--- src/rtl/mem_port_arbiter.sv ---
// mem_port_arbiter: shares one fixed-latency single-ported memory between
// the instruction-fetch port (I) and the MEM-stage data port (D).
// Ports: clk, reset_n (async, active low);
//   I: i_readM, i_address -> i_data, i_ready;
//   D: d_readM, d_writeM, d_address, d_wdata -> d_rdata, d_ready;
//   M: m_readM, m_writeM, m_address, m_wdata <- m_rdata.
// Low ready means the request is waiting or in service; the datapath stalls on it.
// Optional macro MEM_ARB_FAIR_EN: alternate grants when both ports request.
// Without the macro, D has strict priority.
module mem_port_arbiter #(
    parameter int WORD_SIZE = 16,
    parameter int LATENCY   = 2
) (
    input  logic                 clk,
    input  logic                 reset_n,
    input  logic                 i_readM,
    input  logic [WORD_SIZE-1:0] i_address,
    output logic [WORD_SIZE-1:0] i_data,
    output logic                 i_ready,
    input  logic                 d_readM,
    input  logic                 d_writeM,
    input  logic [WORD_SIZE-1:0] d_address,
    input  logic [WORD_SIZE-1:0] d_wdata,
    output logic [WORD_SIZE-1:0] d_rdata,
    output logic                 d_ready,
    output logic                 m_readM,
    output logic                 m_writeM,
    output logic [WORD_SIZE-1:0] m_address,
    output logic [WORD_SIZE-1:0] m_wdata,
    input  logic [WORD_SIZE-1:0] m_rdata
);

    typedef enum logic [1:0] {
        IDLE = 2'd0,
        BUSY = 2'd1,
        DONE = 2'd2
    } state_t;

    localparam logic [3:0] CNT_INIT = 4'(LATENCY - 1);

    state_t               state;
    state_t               state_nxt;
    logic [3:0]           cnt;
    logic                 gnt_d;
    logic                 op_wr;
    logic [WORD_SIZE-1:0] addr_q;
    logic [WORD_SIZE-1:0] wdata_q;
    logic [WORD_SIZE-1:0] i_data_q;
    logic [WORD_SIZE-1:0] d_rdata_q;

    logic any_d;
    logic take;
    logic take_d;

    assign any_d = d_readM | d_writeM;
    assign take  = any_d | i_readM;

`ifdef MEM_ARB_FAIR_EN
    logic last_d;

    // D normally wins; a D grant last time yields to a waiting I.
    assign take_d = any_d & ~(i_readM & last_d);

    always_ff @(posedge clk or negedge reset_n) begin
        if (!reset_n) begin
            last_d <= 1'b0;
        end else if (state == IDLE && take) begin
            last_d <= take_d;
        end
    end
`else
    assign take_d = any_d;
`endif

    always_ff @(posedge clk or negedge reset_n) begin
        if (!reset_n) begin
            state <= IDLE;
        end else begin
            state <= state_nxt;
        end
    end

    always_comb begin
        state_nxt = state;
        unique case (state)
            IDLE:    if (take) state_nxt = BUSY;
            BUSY:    if (cnt == 4'd0) state_nxt = DONE;
            DONE:    state_nxt = IDLE;
            default: state_nxt = IDLE;
        endcase
    end

    always_ff @(posedge clk or negedge reset_n) begin
        if (!reset_n) begin
            cnt       <= 4'd0;
            gnt_d     <= 1'b0;
            op_wr     <= 1'b0;
            addr_q    <= '0;
            wdata_q   <= '0;
            i_data_q  <= '0;
            d_rdata_q <= '0;
        end else begin
            unique case (state)
                IDLE: begin
                    if (take) begin
                        gnt_d   <= take_d;
                        op_wr   <= take_d & d_writeM;
                        addr_q  <= take_d ? d_address : i_address;
                        wdata_q <= take_d ? d_wdata : '0;
                        cnt     <= CNT_INIT;
                    end
                end
                BUSY: begin
                    if (cnt == 4'd0) begin
                        if (!op_wr) begin
                            if (gnt_d) d_rdata_q <= m_rdata;
                            else       i_data_q  <= m_rdata;
                        end
                    end else begin
                        cnt <= cnt - 4'd1;
                    end
                end
                default: ;
            endcase
        end
    end

    assign m_readM   = (state == BUSY) & ~op_wr;
    assign m_writeM  = (state == BUSY) & op_wr;
    assign m_address = addr_q;
    assign m_wdata   = wdata_q;
    assign i_ready   = (state == DONE) & ~gnt_d;
    assign d_ready   = (state == DONE) & gnt_d;
    assign i_data    = i_data_q;
    assign d_rdata   = d_rdata_q;

endmodule

--- config.mk ---
export PLATFORM = asap7
export DESIGN_NAME = mem_port_arbiter
export DESIGN_NICKNAME = d
export VERILOG_FILES = /design/src/rtl/mem_port_arbiter.sv
export SDC_FILE = /design/constraint.sdc
export NUM_CORES = 1
export LEC_CHECK = 0
export ABC_AREA = 1
export ABC_CLOCK_PERIOD_IN_PS = 340
export BUFFER_PORTS_ARGS = -buffer_cell BUFx4_ASAP7_75t_R
export CAP_MARGIN = 20
export CORE_UTILIZATION = 47
export CORNER = WC
export CTS_CLUSTER_DIAMETER = 50
export CTS_CLUSTER_SIZE = 28
export DETAILED_ROUTE_END_ITERATION = 8
export PLACE_DENSITY = 0.78
export SYNTH_ARGS = -nofsm -noshare
export SYNTH_HDL_FRONTEND = slang
export SYNTH_SLANG_ARGS = --single-unit
--- constraint.sdc ---
# times in ps, capacitances in fF
create_clock -name clk -period 340 [get_ports clk]
set_input_delay 0 -clock clk [delete_from_list [all_inputs] [get_ports clk]]
set_output_delay 0 -clock clk [all_outputs]
set_load 0.5 [all_outputs]
### Word level (Yosys, flattened, before mapping)

Cells that the tools add are included.

* reduce and logical (&&, ||, !) cells: 8
* equal/unequal tests: 5
* bitwise gates (word level): 9
* $add $sub $neg: 1
* multiplexer cells: 8

Operator list (number)
* $mux 16: 2
* $mux 4: 2
* $pmux 4 s2: 1
* $reduce_and 4->1: 2
* $ne 2x2->1 const B: 3
* $and 1x1->1: 5
* $logic_not 4->1: 1
* $mux 2: 2
* $pmux 2 s2: 1
* $reduce_and 2->1: 2
* $sub 4x1->4 const B: 1
* $reduce_and 3->1: 1
* $eq 2x1->1 const B: 1
* $eq 2x2->1 const B: 1
* $logic_not 2->1: 1
* $not 1->1: 2
* $or 1x1->1: 2
* $reduce_bool 2->1: 1

* output and inout bits: 68
* logic and storage cells: 39
* register bits: 72

### Logic depth before layout (Yosys ltp)

Gate-level depths: netlist of the first run.

* depth after elaboration: 4
* gate-level depth with buffers: 7
* depth with buffers taken out: 6

### Worst setup path before layout of the first run

No wires, ideal clock.

* path kind: register to register
* from: register cnt[0]
* to: register i_data_q[0] (netlist: i_data[0])
* slack: -28.3 ps
* arrival: 330.4 ps
* path buffers: 1
* required time: 302.0 ps
* cell stages (with the launch flop): 7
* cell sequence: DFFASRHQNx1 NAND2x2 NOR2x2 NAND2x2 BUFx6f OAI21x1 OAI21x1

* cells in the longest elaborated chain, start to end: 2

RTL lines
* from (decl): RTL line 43 `logic [3:0] cnt;`
* from (signal assigned): RTL line 120 `cnt <= cnt - 4'd1;`
* $logic_not 4->1: RTL line 114 `if (cnt == 4'd0) begin`
* $reduce_and 4->1 (no source line)
* to (signal assigned): RTL line 117 `else i_data_q <= m_rdata;`
* to (decl): RTL line 48 `logic [WORD_SIZE-1:0] i_data_q;`

No other way between the ends.
A chain may end at the register's enable or synchronous reset.

### Final worst setup path of the first run

* from: register state[1]
* to: register i_data_q[13] (netlist: i_data[13])

* cells in the longest elaborated chain, start to end: 2

RTL lines
* from (decl): RTL line 41 `state_t state;`
* from (signal assigned): RTL line 79 `state <= state_nxt;`
* $eq 2x1->1: RTL line 103 `unique case (state)`
* $reduce_and 4->1 (no source line)

No other way between the ends.

==> results.toml, run 1 <==
[layout]
final_cell_area_um2 = 88.56
nets = 812
nFillCells = 456
syn_to_final_growth_pct = 65.55
layout-drive-gt1-share = 0.4718
diodes = 0

[clock_network]
h-tree-depth = 3
insertion_delay_ps = 89
clkTransAtPathRegs_ps = 31
clock_sinks = 72
numCtsBuffers = 9
cts_tree = "built"
clock_path_buffers = 2
cts-root-buf = "BUFx4"

[placement]
hpwlAfterDp_um = 920.6
portBuffers = 136
place_area_um2 = 73.05
gp_congestion = 0.5541

[floorplanning]
die_area_um2 = 160.5
core_area_um2 = 112.0
num_rows = 39
initial_core_util = 0.4775
die_x_um = 12.67
die_y_um = 12.67
io_pins = 137

[sta]
layout_min_cycle_time_ps = 351.1
maxSlewHeadroom = 0.4921
holdWs_ps = 4.324
slew_viol_final = 0
tns_ps = -378.9
setup_viol = 51
finClkSkew_ps = 5.375
final.setup.worst_slack_ps = -11.11
rsz0062_at_grt = "true"
post-route-period-util = 1.033
finalHoldViolations = 0
tightest_slew_ps = 162.5
fmax_ghz = 2.848

[synthesis]
ys_types = 23
yosys.area_share.simple = 0.07931
synth_comb_area_leader = "compound AO/OA/AOI/OAI gates"
synth-adder-area-share = 0
synth_ff_type = "DFFASRHQNx1"
yosys.area.top_type_share = 0.5102
synthXorXnorAreaFrac = 0
yosys.area.top_type = "DFFASRHQNx1"
synthMostInstantiatedCell = "INVx1"
synthTopCellsByCount = "INVx1 (88), OAI21x1 (84), DFFASRHQNx1 (72), AOI21x1 (21), NOR2x1 (21)"
synth_compound_area_frac = 0.2993
synth_area_per_cell_um2 = 0.1482
yosys-top-cells-area = "DFFASRHQNx1 (51%), OAI21x1 (18%), INVx1 (7.2%)"
syn_inst = 361
synth_seq_cells = 72
synthArstFlopShare = 1.000
yosys_warnings = 1
synthesis.area_um2 = 53.49
ys_seq_area_frac = 0.5102

[pwr]
finalPower_mw = 1.256
leakagePower_nw = 907.4
peakVddDrop_v = 0.006772
powerDensity_mw_per_mm2 = 14180

[detailed_routing]
first_pass_iters = 4
viasPerCell = 5.847
wl_per_cell_um = 1.732
antenna_left = 0
drc = 0
drtIter0Drc = 109
wl_um = 1427
vias = 4818

[run_status]
violations = "setup timing"
status = "finished with violations"

[setup_path]
crit_path_start_kind = "register"
crit_fanout = 8
crit_arrival_ps = 410
critPathRequiredTime_ps = 399
path_class = "register to register"
endpoint_kind = "register"

[grt]
globalRouteTotalUtil = 0.1107
first_global_vias = 4887
grt_max_degree = 45
grt_first_pass_wirelength_um = 2311
gr-total-overflow = 0

[flow_run]
cap_violations = 0

[min_path]
min_path_type = "input pin to register"
-- worst max-delay path, stage by stage (launching register included) --
cell and delay (ps):
DFFASRHQNx1 105, INVx2 30, BUFx6f 32, NOR3x2 30
NAND2x2 41, BUFx6f 44, OAI21x1 21, OAI21x1 15
-- worst paths after layout --
| path | cells after the start | slack [ps] | from | endpoint |
|---|---|---|---|---|
| worst min-delay path | 4 | 4 | d_wdata[8] | m_wdata[8] |
| worst max register to register | 7 | -11 | state[1] | i_data[13] |
| max in group asynchronous | 5 | 277 | reset_n | state[1] |
| worst max-delay path | 7 | -11 | state[1] | i_data[13] |
| worst min register to register | 3 | 95 | d_rdata[8] | d_rdata[8] |
| min in group asynchronous | 5 | 9 | reset_n | m_address[8] |
-- area by class of cell --
class,count,area [um2],area share
tie,72,3.149,0.03556
clock buffer,14,1.516,0.01712
inverter,93,4.199,0.04742
sequential,72,27.29,0.3082
multi-input combinational,180,21.20,0.2394
timing repair buffer,315,28.93,0.3266
tap,78,2.274,0.02568
-- stage by stage --
stage / setup WS, ps / cells / util
2_1_floorplan: -22.80 / 432 / -
3_3_place_gp: -5.968 / 649 / 0.6521
6_report: -11.11 / 824 / 0.7906
4_1_cts: -20.14 / 812 / 0.7778
5_1_grt: -23.30 / 824 / 0.7906
3_5_place_dp: -10.89 / 649 / 0.6521
-- where the power goes --
group,switching (mW),internal [mW]
Sequential,0.0327,0.341
Combinational,0.374,0.384
Clock,0.0622,0.0612
Total,0.469,0.787
-- layout by cell type (no fill, tap or decap), types with 10 or more instances in the layout --
cell	instances
TIEHIx1	72
OAI21x1	84
AO21x1	19
INVx1	88
BUFx4	143
NOR2x1	17
BUFx6f	10
BUFx2	159
AOI21x1	21
DFFASRHQNx1	72
AO22x1	16
-- kinds of logic after synthesis --
family          count (synthesis)
compound gates                140
buf+inv                       110
flops                          72
simple gates                   38
other cells                     1
-- flip-flops by register name, summed over array words and instances, names as in the netlist --
register / flops
state: 2
m_address: 16
i_data: 16
cnt: 4
d_rdata: 16
op_wr: 1
gnt_d: 1
m_wdata: 16
-- metal layers --
| metal | track usage | up-vias | wire length (um) |
|---|---|---|---|
| M4 | 0.03460 | 113 | 136 |
| M1 | - | 1826 | - |
| M3 | 0.2420 | 337 | 761 |
| M5 | 0.05323 | 0 | 96 |
| M7 | 0 | - | 0 |
| M6 | 0 | 0 | 0 |
| M2 | 0.2114 | 2542 | 432 |
-- repair_timing --
action | CTS | global route
setup endpoints to repair | 52 | 72
hold buffers | 135 | 1
pin swaps | 3 | 5
cloned | 4 | 1
setup buffers | 10 | 10
endpoints found under the hold margin | 109 | 1
No activity file was read; power rests on OpenSTA's default activity.
==> run 2, diff against run 1 <==
- CORE_ASPECT_RATIO: not set -> 1.1
==> results.toml, run 2 (same netlist as run 1, synthesis figures left out) <==
[run_status]
status = "finished with violations"
violations = "setup timing"

[setup_path]
endpoint_kind = "register"
cp_slowest_cell = "DFFASRHQNx1"
path_class = "register to register"
crit_path_start_kind = "register"
crit_fanout = 9
cpMostUsedCell = "BUFx6f"
crit_chain = "BUFx3 -> NAND2x2 -> AOI21x1 -> BUFx6f -> INVx8 -> BUFx6f -> AO22x1"
crit_arrival_ps = 409
critPathRequiredTime_ps = 403
cp_slowest_stage_delay_ps = 109

[sta]
fmax_ghz = 2.887
post-route-period-util = 1.019
slew_viol_final = 0
maxSlewHeadroom = 0.4846
rsz0062_at_grt = "true"
tns_ps = -75.54
setup_viol = 18
final.setup.worst_slack_ps = -6.425
holdWs_ps = 4.840
tightest_slew_ps = 164.9
finalHoldViolations = 0
finClkSkew_ps = 5.828
layout_min_cycle_time_ps = 346.4

[pwr]
leakagePower_nw = 908.5
peakVddDrop_v = 0.008230
finalPower_mw = 1.239
powerDensity_mw_per_mm2 = 13970

[floorplanning]
num_rows = 41
die_y_um = 13.19
die_x_um = 12.17
initial_core_util = 0.4785
io_pins = 137
core_area_um2 = 111.8
die_area_um2 = 160.5

[flow_run]
cap_violations = 0

[layout]
fin_util = 0.7935
mostFrequentLayoutCell = "BUFx2"
syn_to_final_growth_pct = 65.82
diodes = 0
regArea_um2 = 27.29
nets = 822
final_cell_area_um2 = 88.70
layout_common_cells = "BUFx2 (168), BUFx4 (141), INVx1 (88)"
nFillCells = 463
multiInputGateArea_um2 = 20.57
layout-drive-gt1-share = 0.4802
final_cells = 840

[clock_network]
numCtsBuffers = 9
clock_path_buffers = 2
clock_sinks = 72
insertion_delay_ps = 91
h-tree-depth = 3
clkTransAtPathRegs_ps = 35
cts-root-buf = "BUFx4"
cts_tree = "built"

[grt]
grt_use_m4 = 0.04684
first_global_vias = 4807
gr-total-overflow = 0
globalRouteTotalUtil = 0.1068
gr-usage-m2 = 0.2135
gr-usage-m3 = 0.2274
grt_max_degree = 73
grt_first_pass_wirelength_um = 2250
grt_busiest_layer = "M3"

[placement]
gp_congestion = 0.5436
pre_cts_slack_ps = -12.04
hpwlAfterDp_um = 909.5
place_area_um2 = 73.12
portBuffers = 136
place_inst = 653

[detailed_routing]
viasPerCell = 5.898
drtIter0Drc = 105
drc = 0
first_pass_iters = 3
antenna_left = 0
wl_per_cell_um = 1.761
wl_um = 1479
vias = 4954

[min_path]
min_path_type = "input pin to register"
## run 2: cell types whose count changed in the layout (fill, tap and decap cells not counted), sizes merged
cell   previous run  this run
BUF             329       342
INV              93        94
NAND3             5         3
## run 2: repair_timing
item	4_1_cts	5_1_grt
hold buffers	133	16
setup buffers	17	6
endpoints found under the setup margin	72	27
gates cloned	0	1
pin swaps	6	1
endpoints found under the hold margin	137	20
## run 2: power by group
group,internal (mW),switching [mW],total (mW)
logic,0.365,0.363,0.728
registers,0.341,0.0334,0.374
clock network,0.0704,0.0662,0.137
total,0.776,0.462,1.24
## run 2: worst paths after layout
check / to / slack (ps) / depth (start not counted) / start
max: m_wdata[1] / -6 / 7 / state[0]
min: i_data[6] / 5 / 5 / m_rdata[6]
max reg2reg: m_wdata[1] / -6 / 7 / state[0]
min reg2reg: d_rdata[9] / 95 / 3 / d_rdata[9]
max in group asynchronous: m_address[3] / 261 / 5 / reset_n
min in group asynchronous: i_data[3] / 22 / 5 / reset_n
## run 2: layer usage
| metal | part of all wire | wire length, um |
|---|---|---|
| M3 | 0.53 | 787 |
| M4 | 0.12 | 178 |
| M7 | 0 | 0 |
| M5 | 0.051 | 75 |
| M6 | 0 | 0 |
| M2 | 0.30 | 438 |
## run 2: final cells by class
type | instances | area share
tap | 82 | 0.02696
clock inverter | 1 | 0.001151
multi-input combinational | 178 | 0.2319
sequential | 72 | 0.3077
timing repair buffer | 327 | 0.3299
inverter | 93 | 0.04783
clock buffer | 15 | 0.01907
tie | 72 | 0.03550
## run 2: worst max-delay path, delay by kind of cell, from the launching register on
kind / cells / cell delay [ps]
buffers and inverters: 4 / 127
DFF: 1 / 109
AOI/OAI and AO/OA: 2 / 61
and+or+nand+nor: 1 / 20
